==> src/rtl/pcs_rx_sm.sv <==
// pcs_rx_sm: 1000BASE-X PCS receive state machine (code groups -> GMII, RUDI to auto-negotiation).
// Three-stage lookahead pipeline s2->s1->s0; all outputs registered, group at edge n appears at edge n+3.
module pcs_rx_sm #(
   parameter logic [7:0] PREAMBLE_BYTE = 8'h55,
   parameter logic [7:0] EXT_BYTE      = 8'h0F,
   parameter logic [7:0] FC_BYTE       = 8'h0E
) (
   input  logic        clk,
   input  logic        reset,
   input  logic        sync_status,
   input  logic [7:0]  rx_code_group,
   input  logic        rx_control,
   input  logic        rx_code_err,
   output logic [7:0]  RXD,
   output logic        RX_DV,
   output logic        RX_ER,
   output logic [15:0] rx_Config_Reg,
   output logic        RUDI_C,
   output logic        RUDI_I,
   output logic        RUDI_INV,
   output logic        receiving,
   output logic        rx_even
);
   localparam logic [7:0] K28_5 = 8'hBC;
   localparam logic [7:0] K_S   = 8'hFB;
   localparam logic [7:0] K_T   = 8'hFD;
   localparam logic [7:0] K_R   = 8'hF7;
   localparam logic [7:0] D21_5 = 8'hB5;
   localparam logic [7:0] D2_2  = 8'h42;
   localparam logic [7:0] D5_6  = 8'hC5;
   localparam logic [7:0] D16_2 = 8'h50;

   // SOP, TRI and EARLY_END are single-group actions taken on the transition out of the deciding state
   typedef enum logic [3:0] {
      LINK_FAILED, WAIT_K, RX_K, RX_CB, RX_CC, RX_CD,
      IDLE_D, RECEIVE, TRR_EXT, FALSE_CARRIER
   } state_t;

   state_t      state_q, state_d;
   logic [9:0]  s2_q, s1_q, s0_q, s2_d, s1_d, s0_d;   // {ctrl, err, octet}
   logic        even_q, even_d;
   logic [7:0]  lo_q, lo_d, rxd_q, rxd_d;
   logic [15:0] cfg_q, cfg_d;
   logic        dv_q, dv_d, er_q, er_d, rcv_q, rcv_d;
   logic        rudi_c_q, rudi_c_d, rudi_i_q, rudi_i_d, rudi_inv_q, rudi_inv_d;

   function automatic logic is_k(input logic [9:0] g, input logic [7:0] code);
      return g[9] & ~g[8] & (g[7:0] == code);
   endfunction

   function automatic logic is_d(input logic [9:0] g, input logic [7:0] code);
      return ~g[9] & ~g[8] & (g[7:0] == code);
   endfunction

   logic s0_k285, s0_s, s0_dok, s0_cfg, s0_idl, s1_cfg_idl, check_end, check_trr, early_end;

   assign s0_k285    = is_k(s0_q, K28_5);
   assign s0_s       = is_k(s0_q, K_S);
   assign s0_dok     = ~s0_q[9] & ~s0_q[8];
   assign s0_cfg     = is_d(s0_q, D21_5) | is_d(s0_q, D2_2);
   assign s0_idl     = is_d(s0_q, D5_6) | is_d(s0_q, D16_2);
   assign s1_cfg_idl = is_d(s1_q, D21_5) | is_d(s1_q, D2_2) | is_d(s1_q, D5_6) | is_d(s1_q, D16_2);
   assign check_end  = is_k(s0_q, K_T) & is_k(s1_q, K_R) & is_k(s2_q, K28_5);
   assign check_trr  = is_k(s0_q, K_T) & is_k(s1_q, K_R) & is_k(s2_q, K_R);
   assign early_end  = s0_k285 & s1_cfg_idl;

   always_comb begin
      s2_d   = {rx_control, rx_code_err, rx_code_group};
      s1_d   = s2_q;
      s0_d   = s1_q;
      even_d = is_k(s1_q, K28_5) ? 1'b1 : ~even_q;
   end

   always_ff @(posedge clk or negedge reset) begin
      if (!reset) begin
         state_q    <= LINK_FAILED;
         s2_q       <= '0;
         s1_q       <= '0;
         s0_q       <= '0;
         even_q     <= 1'b0;
         lo_q       <= '0;
         cfg_q      <= '0;
         rxd_q      <= '0;
         dv_q       <= 1'b0;
         er_q       <= 1'b0;
         rcv_q      <= 1'b0;
         rudi_c_q   <= 1'b0;
         rudi_i_q   <= 1'b0;
         rudi_inv_q <= 1'b0;
      end else begin
         state_q    <= state_d;
         s2_q       <= s2_d;
         s1_q       <= s1_d;
         s0_q       <= s0_d;
         even_q     <= even_d;
         lo_q       <= lo_d;
         cfg_q      <= cfg_d;
         rxd_q      <= rxd_d;
         dv_q       <= dv_d;
         er_q       <= er_d;
         rcv_q      <= rcv_d;
         rudi_c_q   <= rudi_c_d;
         rudi_i_q   <= rudi_i_d;
         rudi_inv_q <= rudi_inv_d;
      end
   end

   always_comb begin
      state_d = state_q;
      if (!sync_status) state_d = LINK_FAILED;
      else begin
         case (state_q)
            LINK_FAILED:   state_d = WAIT_K;
            WAIT_K:        if (s0_k285) state_d = RX_K;
            RX_K:          state_d = s0_cfg ? RX_CB : (s0_idl ? IDLE_D : WAIT_K);
            RX_CB:         state_d = s0_dok ? RX_CC : WAIT_K;
            RX_CC:         state_d = s0_dok ? RX_CD : WAIT_K;
            RX_CD:         state_d = s0_k285 ? RX_K : WAIT_K;
            IDLE_D:        state_d = s0_k285 ? RX_K : ((s0_s && even_q) ? RECEIVE : FALSE_CARRIER);
            RECEIVE:       if (check_end) state_d = WAIT_K;
                           else if (check_trr) state_d = TRR_EXT;
                           else if (early_end) state_d = RX_K;
            TRR_EXT:       if (s0_s) state_d = RECEIVE;
                           else if (s0_k285) state_d = RX_K;
            FALSE_CARRIER: if (s0_k285 && even_q) state_d = RX_K;
            default:       state_d = LINK_FAILED;
         endcase
      end
   end

   // The config word is committed as the hi octet is accepted, so it lands with that group's slot
   always_comb begin
      rxd_d      = '0;
      dv_d       = 1'b0;
      er_d       = 1'b0;
      rcv_d      = rcv_q;
      rudi_c_d   = 1'b0;
      rudi_i_d   = 1'b0;
      rudi_inv_d = 1'b0;
      cfg_d      = cfg_q;
      lo_d       = lo_q;
      if (!sync_status) begin
         er_d  = rcv_q;
         rcv_d = 1'b0;
      end else begin
         case (state_q)
            RX_K: begin
               if (s0_idl) rudi_i_d = 1'b1;
               else if (!s0_cfg) rudi_inv_d = 1'b1;
            end
            RX_CB: begin
               if (s0_dok) lo_d = s0_q[7:0];
               else rudi_inv_d = 1'b1;
            end
            RX_CC: begin
               if (s0_dok) begin
                  cfg_d    = {s0_q[7:0], lo_q};
                  rudi_c_d = 1'b1;
               end else rudi_inv_d = 1'b1;
            end
            RX_CD: if (!s0_k285) rudi_inv_d = 1'b1;
            IDLE_D: begin
               if (s0_k285) begin
               end else if (s0_s && even_q) begin
                  rxd_d = PREAMBLE_BYTE;
                  dv_d  = 1'b1;
                  rcv_d = 1'b1;
               end else begin
                  rxd_d = FC_BYTE;
                  er_d  = 1'b1;
               end
            end
            RECEIVE: begin
               if (check_end) rcv_d = 1'b0;
               else if (check_trr) begin
                  rxd_d = EXT_BYTE;
                  er_d  = 1'b1;
               end else if (early_end) begin
                  er_d  = 1'b1;
                  rcv_d = 1'b0;
               end else begin
                  rxd_d = s0_q[7:0];
                  dv_d  = 1'b1;
                  er_d  = ~s0_dok;
               end
            end
            TRR_EXT: begin
               if (s0_s) begin
                  rxd_d = PREAMBLE_BYTE;
                  dv_d  = 1'b1;
                  rcv_d = 1'b1;
               end else if (s0_k285) rcv_d = 1'b0;
               else begin
                  rxd_d = EXT_BYTE;
                  er_d  = 1'b1;
               end
            end
            FALSE_CARRIER: begin
               if (!(s0_k285 && even_q)) begin
                  rxd_d = FC_BYTE;
                  er_d  = 1'b1;
               end
            end
            default: begin
            end
         endcase
      end
   end

   assign RXD           = rxd_q;
   assign RX_DV         = dv_q;
   assign RX_ER         = er_q;
   assign rx_Config_Reg = cfg_q;
   assign RUDI_C        = rudi_c_q;
   assign RUDI_I        = rudi_i_q;
   assign RUDI_INV      = rudi_inv_q;
   assign receiving     = rcv_q;
   assign rx_even       = even_q;
endmodule
==> config.mk <==
export PLATFORM = asap7
export DESIGN_NAME = pcs_rx_sm
export DESIGN_NICKNAME = d
export VERILOG_FILES = /design/src/rtl/pcs_rx_sm.sv
export SDC_FILE = /design/constraint.sdc
export NUM_CORES = 1
export LEC_CHECK = 0
export BUFFER_PORTS_ARGS = -buffer_cell BUFx2_ASAP7_75t_R
export CORE_MARGIN = 1
export CORE_UTILIZATION = 53
export CORNER = BC
export DETAILED_ROUTE_END_ITERATION = 10
export GPL_ROUTABILITY_DRIVEN = 1
export PLACE_DENSITY = 0.82
export SYNTH_ARGS = -nofsm -noshare
export SYNTH_HDL_FRONTEND = slang
export SYNTH_SLANG_ARGS = --single-unit
export TNS_END_PERCENT = 50
==> constraint.sdc <==
# times in ps, capacitances in fF
create_clock -name clk -period 220 [get_ports clk]
set_input_delay 11 -clock clk [delete_from_list [all_inputs] [get_ports clk]]
set_output_delay 11 -clock clk [all_outputs]
set_load 5 [all_outputs]
After elaboration in Yosys (flattened, before gate mapping)

Cells that the tools add are included.

Flip-flop bits (word level): 73
Bits of input ports: 13

Eq/ne operators: 32
Multiplexer cells: 64
Bitwise operators: 36
Reduce and logical (&&, ||, !) cells: 8

Operators by type and width:

| kind                                                                     | number |
|---|---|
| 8-bit equality test (second input constant)                              | 11 |
| 4-bit two-way mux                                                        | 11 |
| 4-bit one-hot mux with 10 select lines                                   | 1 |
| 1-bit two-way mux                                                        | 35 |
| 8-bit by 7-bit equality test with 1-bit output (second input constant)   | 4 |
| 8-bit two-way mux                                                        | 4 |
| 8-bit one-hot mux with 4 select lines                                    | 1 |
| 1-bit bitwise AND                                                        | 24 |
| 7-bit two-way mux                                                        | 3 |
| 4-bit by 3-bit equality test with 1-bit output (second input constant)   | 4 |
| 3-bit two-way mux                                                        | 4 |
| 4-bit inequality test (second input constant)                            | 3 |
| 3-bit inequality test (second input constant)                            | 3 |
| 1-bit one-hot mux with 3 select lines                                    | 3 |
| 4-bit by 2-bit equality test with 1-bit output (second input constant)   | 2 |
| 4-bit equality test (second input constant)                              | 2 |
| 1-bit NOT                                                                | 7 |
| 3-bit AND reduction                                                      | 2 |
| 6-bit AND reduction                                                      | 1 |
| 5-bit inequality test (second input constant)                            | 1 |
| 1-bit bitwise OR                                                         | 5 |
| 4-bit by 1-bit equality test with 1-bit output (second input constant)   | 1 |
| 4-bit zero test                                                          | 1 |
| 4-bit by 1-bit inequality test with 1-bit output (second input constant) | 1 |
| 5 further kinds                                                          | 6 |

Depth between registers and ports, before layout

Gate-level depths: netlist of run 1.

Depth after elaboration: 12
Gate-level depth with buffers: 8

Least setup slack after synthesis of run 1

No wires, ideal clock.

Path kind: register to register
From: register s0_q[3]
To: register rcv_q (netlist: receiving)
Library setup time: 5.9 ps
Arrival: 208.9 ps
Data required time: 214.1 ps
Setup slack: 5.1 ps
Cell stages (with the launch flop): 8
Path buffers: 1
Clock period less this slack: 214.9 ps
Cell sequence: DFFASRHQNx1 > BUFx6f > OR2x2 > OR5x1 > OR4x1 > AO21x1 > AO211x2 > OA211x2

Longest elaborated chain between the ends: 7
Elaborated cells on any way between the ends: 21
Those cells by class: 8 x eq/ne; 4 x mux; 7 x bitwise; 2 x reduce/logical

Ends and longest elaborated chain:

| element                               | line   | source |
|---|---|---|
| start, declared                       | 40     | `logic [9:0] s2_q, s1_q, s0_q, s2_d, s1_d, s0_d;` |
| start signal, assigned                | 79     | `s0_q <= '0;` |
| start signal, assigned                | 94     | `s0_q <= s0_d;` |
| 8-bit equality test                   | 48     | `return g[9] & ~g[8] & (g[7:0] == code);` |
| 1-bit bitwise AND                     | 48     |  |
| 1-bit bitwise AND                     | 63, 64 |  |
| 1-bit bitwise AND                     | 63     | `assign check_end = is_k(s0_q, K_T) & is_k(s1_q, K_R) & is_k(s2_q, K28_5);` |
| 1-bit two-way mux                     | 174    | `if (check_end) rcv_d = 1'b0;` |
| 1-bit one-hot mux with 3 select lines | 146    | `case (state_q)` |
| 1-bit two-way mux                     | 142    | `if (!sync_status) begin` |
| end signal, assigned                  | 101    | `rcv_q <= rcv_d;` |
| end, declared                         | 44     | `logic dv_q, dv_d, er_q, er_d, rcv_q, rcv_d;` |

Several ways; a longest one is shown, not always the timed one.
A chain may end at the register's enable or synchronous reset.

Worst setup path after layout of run 1

From: register s0_q[7]
To: register rcv_q (netlist: receiving)

Same word-level chain as after synthesis.

==> summary.txt, run 1 <==
Critical path
  – Crit path to: receiving
  – Worst path top cell family by delay: simple AND/OR/NAND/NOR gates
  – Kind of critical path: register to register
  – Reg2reg path depth: 6
  – Reg2Reg Setup Slack: 0.003 ps
  – Critical path, cell by cell: BUFx3 -> OR5x1 -> OR4x1 -> AO21x1 -> AO211x2 -> OA211x2
  – CP max stage delay: 54 ps
  – Worst endpoint required time: 263 ps
  – CP Launch Type: register
  – Setup crit end kind: register
  – Buf+Inv Stages, Crit Path: 1
  – CP Depth: 6
  – Critical Path AT: 263 ps
  – CP max FO: 5
  – CP Launch Point: s0_q[7]
  – Worst reg2reg path startpoint: s0_q[7]
  – Critical path's slowest cell: DFFASRHQNx1
  – RR Endpoint: receiving

Floorplanning
  – Die Wd: 11.75 microns
  – Die area: 138.0 sq um
  – I/O pins: 44
  – Core area: 91.85 sq um
  – Die height: 11.75 microns
  – Row count: 35
  – Initial core utilization: 54.83%

Pwr
  – Internal Power: 0.5264 mW
  – Final Power: 0.7676 mW
  – Sw Pwr: 0.2412 mW
  – Leakage: 32.35 nW
  – Maximum vdd drop: 4760 uV
  – Sequential share of power: 47.1%
  – Clock network fraction of design power: 40.8%
  – Switch share: 31.42%
  – Gate power share: 12.1%
  – Power per cell area: 11,910 nW/um^2

CTS
  – Clock transition at path regs: 27 ps
  – CTS sink count: 73
  – Clock tree root buffer cell: BUFx2
  – Num CTS Buffers: 9
  – Worst-Skew Late Latency: 46 ps
  – H-tree levels: 3
  – CTS tree: built
  – Clock Tree Buf Depth: 2

STA
  – Slew @ Worst Pin: 66.26 ps
  – Final setup viols: 0
  – Final min period: 220.0 ps
  – Worst Clk Skew: 3.843 ps
  – Hold Vio Cnt, Final: 0
  – Hold slack: 1.306 ps
  – RSZ-0062 raised after global routing: yes
  – Slew headroom: 79.29%
  – Setup_tns: 0 ps
  – Final Max Slew Viols: 0
  – Achievable Freq: 4546 MHz
  – Part of the cycle the worst path needs: 100.0%

Finish
  – Fin area: 64.43 sq um
  – Final std cells w/o fill: 592
  – Fraction of layout cells with a size suffix above 1: 36.78%
  – Layout Nets: 530
  – # fillers: 466
  – Layout Area Growth over Synthesis: 27.94%
  – Number of antenna repair diodes: 0

Detailed routing
  – WL M2: 299 microns
  – Via/cell ratio: 6.095
  – M3 wire length: 496 microns
  – Length of routed M4 wiring: 97 microns
  – Drt wl/cell: 1.549 microns
  – Drt total wl: 917 microns
  – # DRC: 0
  – Initial DRT Pass Iterations: 4
  – Iter 0 DRT Violations: 84
  – Antenna Nets Post-Route: 0
  – Via count: 3,608

Synthesis
  – Post-Syn Area per Cell: 0.1494 sq um
  – Synth top area cells: DFFASRHQNx1 (55%), OA21x2 (6.3%), INVx1 (5.6%), NAND2x1 (5.2%), AND4x1 (2.6%)
  – Mapped cell area: 50.36 sq um
  – Number of warnings issued by yosys: 1
  – FF+latch count, synth: 73
  – Largest area contributor in the netlist: DFFASRHQNx1
  – Top cell type's share of synthesized area: 54.95%
  – Sequential fraction of the synthesis area: 54.95%
  – Async SR Flop Fraction: 100.0%
  – Dominant synthesized flop cell: DFFASRHQNx1
  – Synth cell types: 30
  – Gate Count Post-Synth: 337

Place
  – HPWL after detailed placement: 662.8 microns
  – Placed instance area: 59.24 sq um
  – Buffers on Ports: 43
  – Gpl congestion: 0.6351
  – Dpl cells: 527

Global route
  – All-Layer GR Usage: 8.451%
  – Largest net degree at the start of global routing: 35
  – Vias in the first global route: 3,401
  – First-pass GRT wire length: 1.517 mm
  – Total gr overflow: 0

Worst hold path
  – Min-delay worst type: primary input to register

Flow run
  – Max-cap viol count: 0

Status
  – Status: finished, final reports clean
worst reg2reg max path, stage delays in order, from the launching register on:
cell and delay, ps:
DFFASRHQNx1 54, BUFx3 21, OR5x1 43, OR4x1 34, AO21x1 22, AO211x2 18
OA211x2 24
stage by stage:
step                      util [%]  setup WS [ps]
after floorplan                  -          5.143
after global placement       64.49          2.454
after detailed placement     64.49        -0.8602
after CTS                    70.03          1.044
after global routing         70.14         -3.910
final                        70.14       0.002970
layer usage:
| layer | share of wire [%] | vias to the layer above | GRT usage, % |
|---|---|---|---|
| M1 | - | 1397 | - |
| M2 | 33 | 1949 | 17.08 |
| M3 | 54 | 224 | 19.01 |
| M4 | 11 | 38 | 2.952 |
| M5 | 2.6 | 0 | 2.088 |
| M6 | 0 | 0 | 0 |
| M7 | 0 | - | 0 |
power by group through the flow:
stage | Sequential [mW] | Combinational, mW | Clock, mW
detailed placement | 0.373 | 0.0712 | 0
floorplan | 0.373 | 0.0450 | 0
global placement | 0.372 | 0.0704 | 0
global route | 0.363 | 0.0975 | 0.331
finish | 0.362 | 0.0927 | 0.313
CTS | 0.361 | 0.0906 | 0.316
cells in the mapped netlist (all sizes together), types with 8 or more instances:
cell and instances:
DFFASRHQN 73, INV 65, OA21 31, NAND2 30, NOR2 16, AND2 15, BUF 15, AND4 13
OR4 13, AND3 11, AND5 8, AO21 8, OR2 8
cells in the final DEF (no fill, tap or decap), drive strengths merged:
cell type  netlist  layout
AND2            15      15
AND3            11      11
AND4            13      13
AND5             8       8
AO21             8       8
AO211            1       1
AO22             4       4
AO32             2       2
AOI21            6       6
AOI211           1       1
AOI22            1       1
BUF             15     125
DFFASRHQN       73      73
INV             65      68
NAND2           30      30
NOR2            16      16
OA21            31      31
OA211            3       3
OA31             2       2
OAI21            1       1
OR2              8       8
OR3              5       5
OR4             13      13
OR5              3       3
TIEHI            1      73
XNOR2            1       1
final cells by class:
class	count	area [sq um]	area share (%)
well taps	70	2.041	3.168
multi-input cells	183	18.56	28.81
clock inverters	3	0.2624	0.4073
flip-flops and latches	73	27.67	42.95
repair buffers	112	8.588	13.33
clock buffers	13	1.268	1.969
inverters	65	2.843	4.413
tie cells	73	3.193	4.956
registers in the layout (all words and copies together) (netlist names):
| name | cells |
|---|---|
| RUDI_INV | 1 |
| s1_d | 10 |
| receiving | 1 |
| RXD | 8 |
| s0_q | 10 |
| state_q | 4 |
| rx_Config_Reg | 16 |
| s0_d | 10 |
| RUDI_C | 1 |
| rx_even | 1 |
| RX_DV | 1 |
| RX_ER | 1 |
| lo_q | 8 |
| RUDI_I | 1 |
worst min path at each step:
stage	slack, ps	cells after the start	to	start
after detailed placement	12	1	s1_d[4]	rx_code_group[4]
after CTS	0.5	3	RXD[7]	sync_status
final	1	3	RXD[7]	sync_status
after floorplan	-6	0	RUDI_C	reset
after global placement	12	1	s1_d[2]	rx_code_group[2]
after global routing	2	3	RXD[7]	sync_status
cells by family (layout without fill, tap and decap cells):
| group | Yosys count | count (layout) | share of synthesized area (%) |
|---|---|---|---|
| buf+inv | 80 | 193 | 8.135 |
| compound gates | 60 | 60 | 13.46 |
| xor+xnor | 1 | 1 | 0.3185 |
| flops | 73 | 73 | 54.95 |
| simple gates | 122 | 122 | 23.05 |
| other cells | 1 | 73 | 0.08686 |
what timing repair did:
action                     in CTS  in global routing
setup buffers                   4                  1
pin swaps                       1                  2
resized for setup               0                  1
cloned                          0                  0
hold buffers                   44                  0
setup endpoints to repair       3                  9
hold endpoints to repair       42                  0
No activity file was read; power rests on OpenSTA's default activity.
==> run 2, diff against run 1 <==
- clock period: 220 -> 195 ps (I/O delays scaled with it)
==> run 2 against run 1 <==
The run now ends with negative setup slack unresolved. Sequential share of layout area fell by 2.0 points. Final area rose by 5.0%. Combinational power rose by 27%. Count of clock-buffer cells in the layout rose by 1. Sequential power rose by 12%. First-iteration DRC count did not move. Cell count rose by 4.9%. Register-to-register slack got worse by 22 ps. Critical path type unchanged. Largest power group unchanged.
==> summary.txt, run 2 (synthesis gave the netlist of run 1 again) <==
Place
  – Gpl congestion: 0.6174
  – HPWL after detailed placement: 683.7 microns
  – Buffers on Ports: 43

Floorplanning
  – Row count: 35
  – Die Wd: 11.75 microns
  – Initial core utilization: 54.83%
  – Die height: 11.75 microns
  – I/O pins: 44
  – Die area: 138.0 sq um
  – Core area: 91.85 sq um

Finish
  – Number of antenna repair diodes: 0
  – Layout Nets: 559
  – Final Core Density: 73.63%
  – Layout Area Growth over Synthesis: 34.31%
  – Max reg flops: 16
  – Fraction of layout cells with a size suffix above 1: 41.56%
  – Commonest non-fill, non-tap cells in the layout: BUFx2 (99), DFFASRHQNx1 (73), TIEHIx1 (73)
  – Most common cell after layout, fill and taps aside: BUFx2

Critical path
  – Worst endpoint required time: 238 ps
  – CP max FO: 5
  – Critical path's slowest cell: DFFASRHQNx1
  – Setup crit end kind: register
  – CP max stage delay: 55 ps
  – Critical path, cell by cell: OR2x2 -> OR5x1 -> OR4x1 -> AO21x1 -> AO211x2 -> OA211x2
  – Worst path top cell family by delay: simple AND/OR/NAND/NOR gates
  – CP Launch Type: register
  – Buf+Inv Stages, Crit Path: 0
  – Kind of critical path: register to register
  – Critical Path AT: 260 ps

Global route
  – First-pass GRT wire length: 1.584 mm
  – All-Layer GR Usage: 8.827%
  – Largest net degree at the start of global routing: 29
  – Total gr overflow: 0
  – Vias in the first global route: 3,548

Pwr
  – Clock network fraction of design power: 43.5%
  – Switch share: 29.86%
  – Gate power share: 12.7%
  – Sequential share of power: 43.8%
  – Power per cell area: 13,730 nW/um^2
  – Internal Power: 0.6513 mW
  – Final Power: 0.9287 mW
  – Leakage: 35.38 nW
  – Sw Pwr: 0.2773 mW
  – Maximum vdd drop: 4846 uV

Worst hold path
  – Min-delay worst type: primary input to register

CTS
  – Num CTS Buffers: 9
  – Worst-Skew Late Latency: 47 ps
  – Clock tree root buffer cell: BUFx2
  – CTS tree: built
  – H-tree levels: 3
  – Clock transition at path regs: 27 ps
  – CTS sink count: 73
  – Clock Tree Buf Depth: 2

Status
  – Status: finished, violations left
  – Failing checks: negative setup slack

Flow run
  – Max-cap viol count: 0

STA
  – Worst Clk Skew: 4.552 ps
  – RSZ-0062 raised after global routing: yes
  – Slew headroom: 70.22%
  – Final min period: 217.0 ps
  – Final setup viols: 16
  – Final Max Slew Viols: 0
  – Slew @ Worst Pin: 95.31 ps
  – Hold Vio Cnt, Final: 0
  – Part of the cycle the worst path needs: 111.3%
  – Achievable Freq: 4607 MHz
  – Worst Slack Setup Final: -22.04 ps

Detailed routing
  – Iter 0 DRT Violations: 84
  – Initial DRT Pass Iterations: 3
  – Drt wl/cell: 1.539 microns
  – Drt total wl: 956 microns
  – # DRC: 0
  – Via/cell ratio: 6.032
  – Via count: 3,746
  – Antenna Nets Post-Route: 0
## run 2: cell types whose count changed in the layout (fill, tap and decap cells not counted), sizes merged
| cell | previous run | this run |
|---|---|---|
| BUF | 125 | 155 |
| INV | 68 | 67 |
## run 2: through the flow
stage               cell area, sq um  instances  worst slack, ps  setup TNS (ps)  hold WS (ps)
floorplan                      53.63        409           -17.66          -97.23        -7.154
global placement               61.60        552           -16.73          -118.2         10.79
detailed placement             61.60        552           -20.52          -170.9         10.86
CTS                            67.45        619           -21.94          -169.4         3.379
global route                   67.64        621           -26.03          -262.4         2.031
finish                         67.64        621           -22.04          -188.4         4.411
## run 2: repair_timing
item,in CTS,in global routing
hold buffers,46,0
pin swaps,18,4
setup endpoints to repair,16,16
hold endpoints to repair,51,0
gates resized for setup,4,1
setup buffers,5,2
## run 2: area by class of cell
class	count	area, sq um
fillers	428	24.22
flip-flops and latches	73	27.67
inverters	65	2.887
clock buffers	14	1.604
repair buffers	141	11.21
clock inverters	2	0.1895
multi-input cells	183	18.84
tie cells	73	3.193
well taps	70	2.041
## run 2: per-layer routing
metal  vias to the layer above  global-route usage [%]  share of wire, %  wire length [microns]
M3                         231                   19.93                55                    526
M6                           0                       0                 0                      0
M1                        1455                       -                 -                      -
M5                           0                   2.300               2.2                     21
M2                        2025                   17.73                31                    299
M7                           -                       0                 0                      0
M4                          35                   2.982                11                    108
## run 2: final timing paths
path | startpoint | end | slack (ps) | depth (start not counted)
worst min-delay path | sync_status | RXD[6] | 4 | 3
worst min register to register | s1_d[7] | s0_d[7] | 33 | 1
worst max register to register | s0_q[4] | receiving | -22 | 6
max in group asynchronous | reset | s0_q[8] | 142 | 5
worst max-delay path | s0_q[4] | receiving | -22 | 6
min in group asynchronous | reset | s1_d[4] | 7 | 5
## run 2: power by group through the flow
stage	clock (mW)	combinational, mW	sequential, mW
after floorplan	0	0.0508	0.421
after global placement	0	0.0904	0.419
after detailed placement	0	0.0916	0.419
after CTS	0.403	0.115	0.407
after global routing	0.423	0.123	0.408
final	0.404	0.118	0.407
## run 2: worst reg2reg max path: stages (launching register included)
cell         delay, ps
DFFASRHQNx1         55
OR2x2               24
OR5x1               37
OR4x1               33
AO21x1              22
AO211x2             18
OA211x2             24
==> run 3, diff against run 2 <==
- MAX_ROUTING_LAYER: unset -> M5
==> run 3 against run 2 <==
The run still ends with negative setup slack unresolved. Largest power group unchanged. Register-to-register slack better by 2 ps. Highest routed layer unchanged. Critical path depth did not move. Sequential share of layout area about the same. Flip-flop and latch count is the same. First-iteration DRC count up 11%. Setup slack improved by 1.9 ps. Die area unchanged. Sequential power hardly changed. Largest cell class unchanged. Core utilization barely moved. Via count down 1.4%. Final area about the same. Combinational power about the same.
==> summary.txt, run 3 (synthesis gave the netlist of run 1 again) <==
Status
  – Status: finished, violations left
  – Failing checks: negative setup slack

Global route
  – GR Util M3: 20.65%
  – Largest net degree at the start of global routing: 29
  – M4 usage in global routing: 2.485%
  – Global Route M2 Usage: 17.70%
  – Total gr overflow: 0
  – All-Layer GR Usage: 11.84%
  – First-pass GRT wire length: 1.603 mm
  – Grt peak-use layer: M3
  – Vias in the first global route: 3,617

Pwr
  – Leakage: 35.51 nW
  – Maximum vdd drop: 4688 uV
  – Power per cell area: 13,720 nW/um^2

STA
  – Final Max Slew Viols: 0
  – Final setup viols: 16
  – Final min period: 215.2 ps
  – RSZ-0062 raised after global routing: yes
  – Worst Slack Setup Final: -20.17 ps
  – Worst Clk Skew: 4.473 ps
  – Slew @ Worst Pin: 93.77 ps
  – Hold Vio Cnt, Final: 0
  – Slew headroom: 70.70%
  – Part of the cycle the worst path needs: 110.3%
  – Achievable Freq: 4648 MHz

Critical path
  – Worst endpoint required time: 239 ps
  – CP Launch Type: register
  – Worst path top cell family by delay: simple AND/OR/NAND/NOR gates
  – Critical Path AT: 259 ps
  – Buf+Inv Stages, Crit Path: 0
  – Setup crit end kind: register
  – Reg2reg path depth: 6
  – Worst reg2reg path startpoint: s0_q[4]
  – CP max FO: 5
  – RR Endpoint: receiving
  – Reg2Reg Setup Slack: -20 ps
  – Critical path, cell by cell: OR2x2 -> OR5x1 -> OR4x1 -> AO21x1 -> AO211x2 -> OA211x2
  – CP max stage delay: 54 ps
  – Critical path's slowest cell: DFFASRHQNx1
  – Kind of critical path: register to register

Finish
  – Storage cell area: 27.67 sq um
  – Multi-input gate area: 18.87 sq um
  – Final Core Density: 73.68%
  – Layout Nets: 559
  – Fraction of layout cells with a size suffix above 1: 42.11%
  – Max reg flops: 16
  – Layout Area Growth over Synthesis: 34.40%
  – Commonest non-fill, non-tap cells in the layout: BUFx2 (99), DFFASRHQNx1 (73), TIEHIx1 (73)
  – Most common cell after layout, fill and taps aside: BUFx2
  – Number of antenna repair diodes: 0
  – # fillers: 423

Floorplanning
  – Die Wd: 11.75 microns
  – Row count: 35
  – Core area: 91.85 sq um
  – I/O pins: 44
  – Die area: 138.0 sq um
  – Die height: 11.75 microns
  – Initial core utilization: 54.83%

CTS
  – Clock tree root buffer cell: BUFx2
  – Num CTS Buffers: 9
  – CTS sink count: 73
  – Worst-Skew Late Latency: 47 ps
  – H-tree levels: 3
  – CTS tree: built
  – Clock Tree Buf Depth: 2
  – Clock transition at path regs: 27 ps

Detailed routing
  – WL M2: 319 microns
  – Iter 0 DRT Violations: 93
  – Initial DRT Pass Iterations: 3
  – Length of routed M4 wiring: 88 microns
  – Via count: 3,692
  – M3 wire length: 539 microns
  – Drt wl/cell: 1.576 microns
  – Drt total wl: 979 microns
  – Antenna Nets Post-Route: 0
  – Via/cell ratio: 5.945
  – # DRC: 0

Flow run
  – Max-cap viol count: 0

Place
  – Setup WS pre-CTS: -19.78 ps
  – Gpl congestion: 0.6407
  – Buffers on Ports: 43
  – HPWL after detailed placement: 699.4 microns

Worst hold path
  – Min-delay worst type: primary input to register
  – Worst Hold End: RXD[6]
  – Hold path startpoint: sync_status
  – Cells on Worst Hold Path: 3
==> run 3: area by class of cell <==
type	instances	share of cell area, %
Tap cell	70	3.016
Timing Repair Buffer	141	16.57
Multi-Input combinational cell	183	27.88
Clock inverter	2	0.2801
Tie cell	73	4.718
Inverter	65	4.287
Sequential cell	73	40.89
Clock buffer	14	2.370
==> run 3: worst reg2reg max path: stages (launching register included) <==
cell,delay (ps)
DFFASRHQNx1,54
OR2x2,23
OR5x1,37
OR4x1,33
AO21x1,23
AO211x2,18
OA211x2,24
==> run 3: repair_timing <==
action	CTS	global route
gates resized for setup	5	3
hold buffers	46	0
setup buffers	5	2
hold endpoints to repair	51	0
pin swaps	18	11
endpoints found under the setup margin	16	16
==> run 3: power by group <==
group          switching, mW  leakage [nW]  internal [mW]
combinational         0.0659          25.9         0.0520
clock                  0.202          1.42          0.202
sequential            0.0100          8.16          0.397
total                  0.278          35.5          0.651
==> run 3: worst max path at each step <==
stage	startpoint	to	slack (ps)	cells past startpoint
after CTS	s0_q[4]	receiving	-17	6
after floorplan	s0_q[3]	receiving	-18	7
final	s0_q[4]	receiving	-20	6
after global routing	s0_q[4]	receiving	-23	6
after detailed placement	s0_q[4]	receiving	-20	6
after global placement	s0_q[4]	receiving	-17	6
==> run 3: metrics by stage <==
stage / instance area [sq um] / instances / setup TNS [ps] / power [mW] / hold slack (ps)
after detailed placement: 61.60 / 552 / -163.0 / 0.5112 / 10.86
after CTS: 67.46 / 619 / -148.8 / 0.9269 / 2.394
after global routing: 67.68 / 621 / -212.2 / 0.9561 / 1.322
after floorplan: 53.63 / 409 / -97.23 / 0.4714 / -7.154
final: 67.68 / 621 / -141.5 / 0.9285 / 3.842
after global placement: 61.60 / 552 / -120.7 / 0.5094 / 10.79
==> run 3: routing by layer <==
metal	part of all wire [%]	vias up
M3	55	185
M4	9.0	32
M1	-	1455
M7	0	-
M2	33	2020
M6	0	0
M5	3.3	0
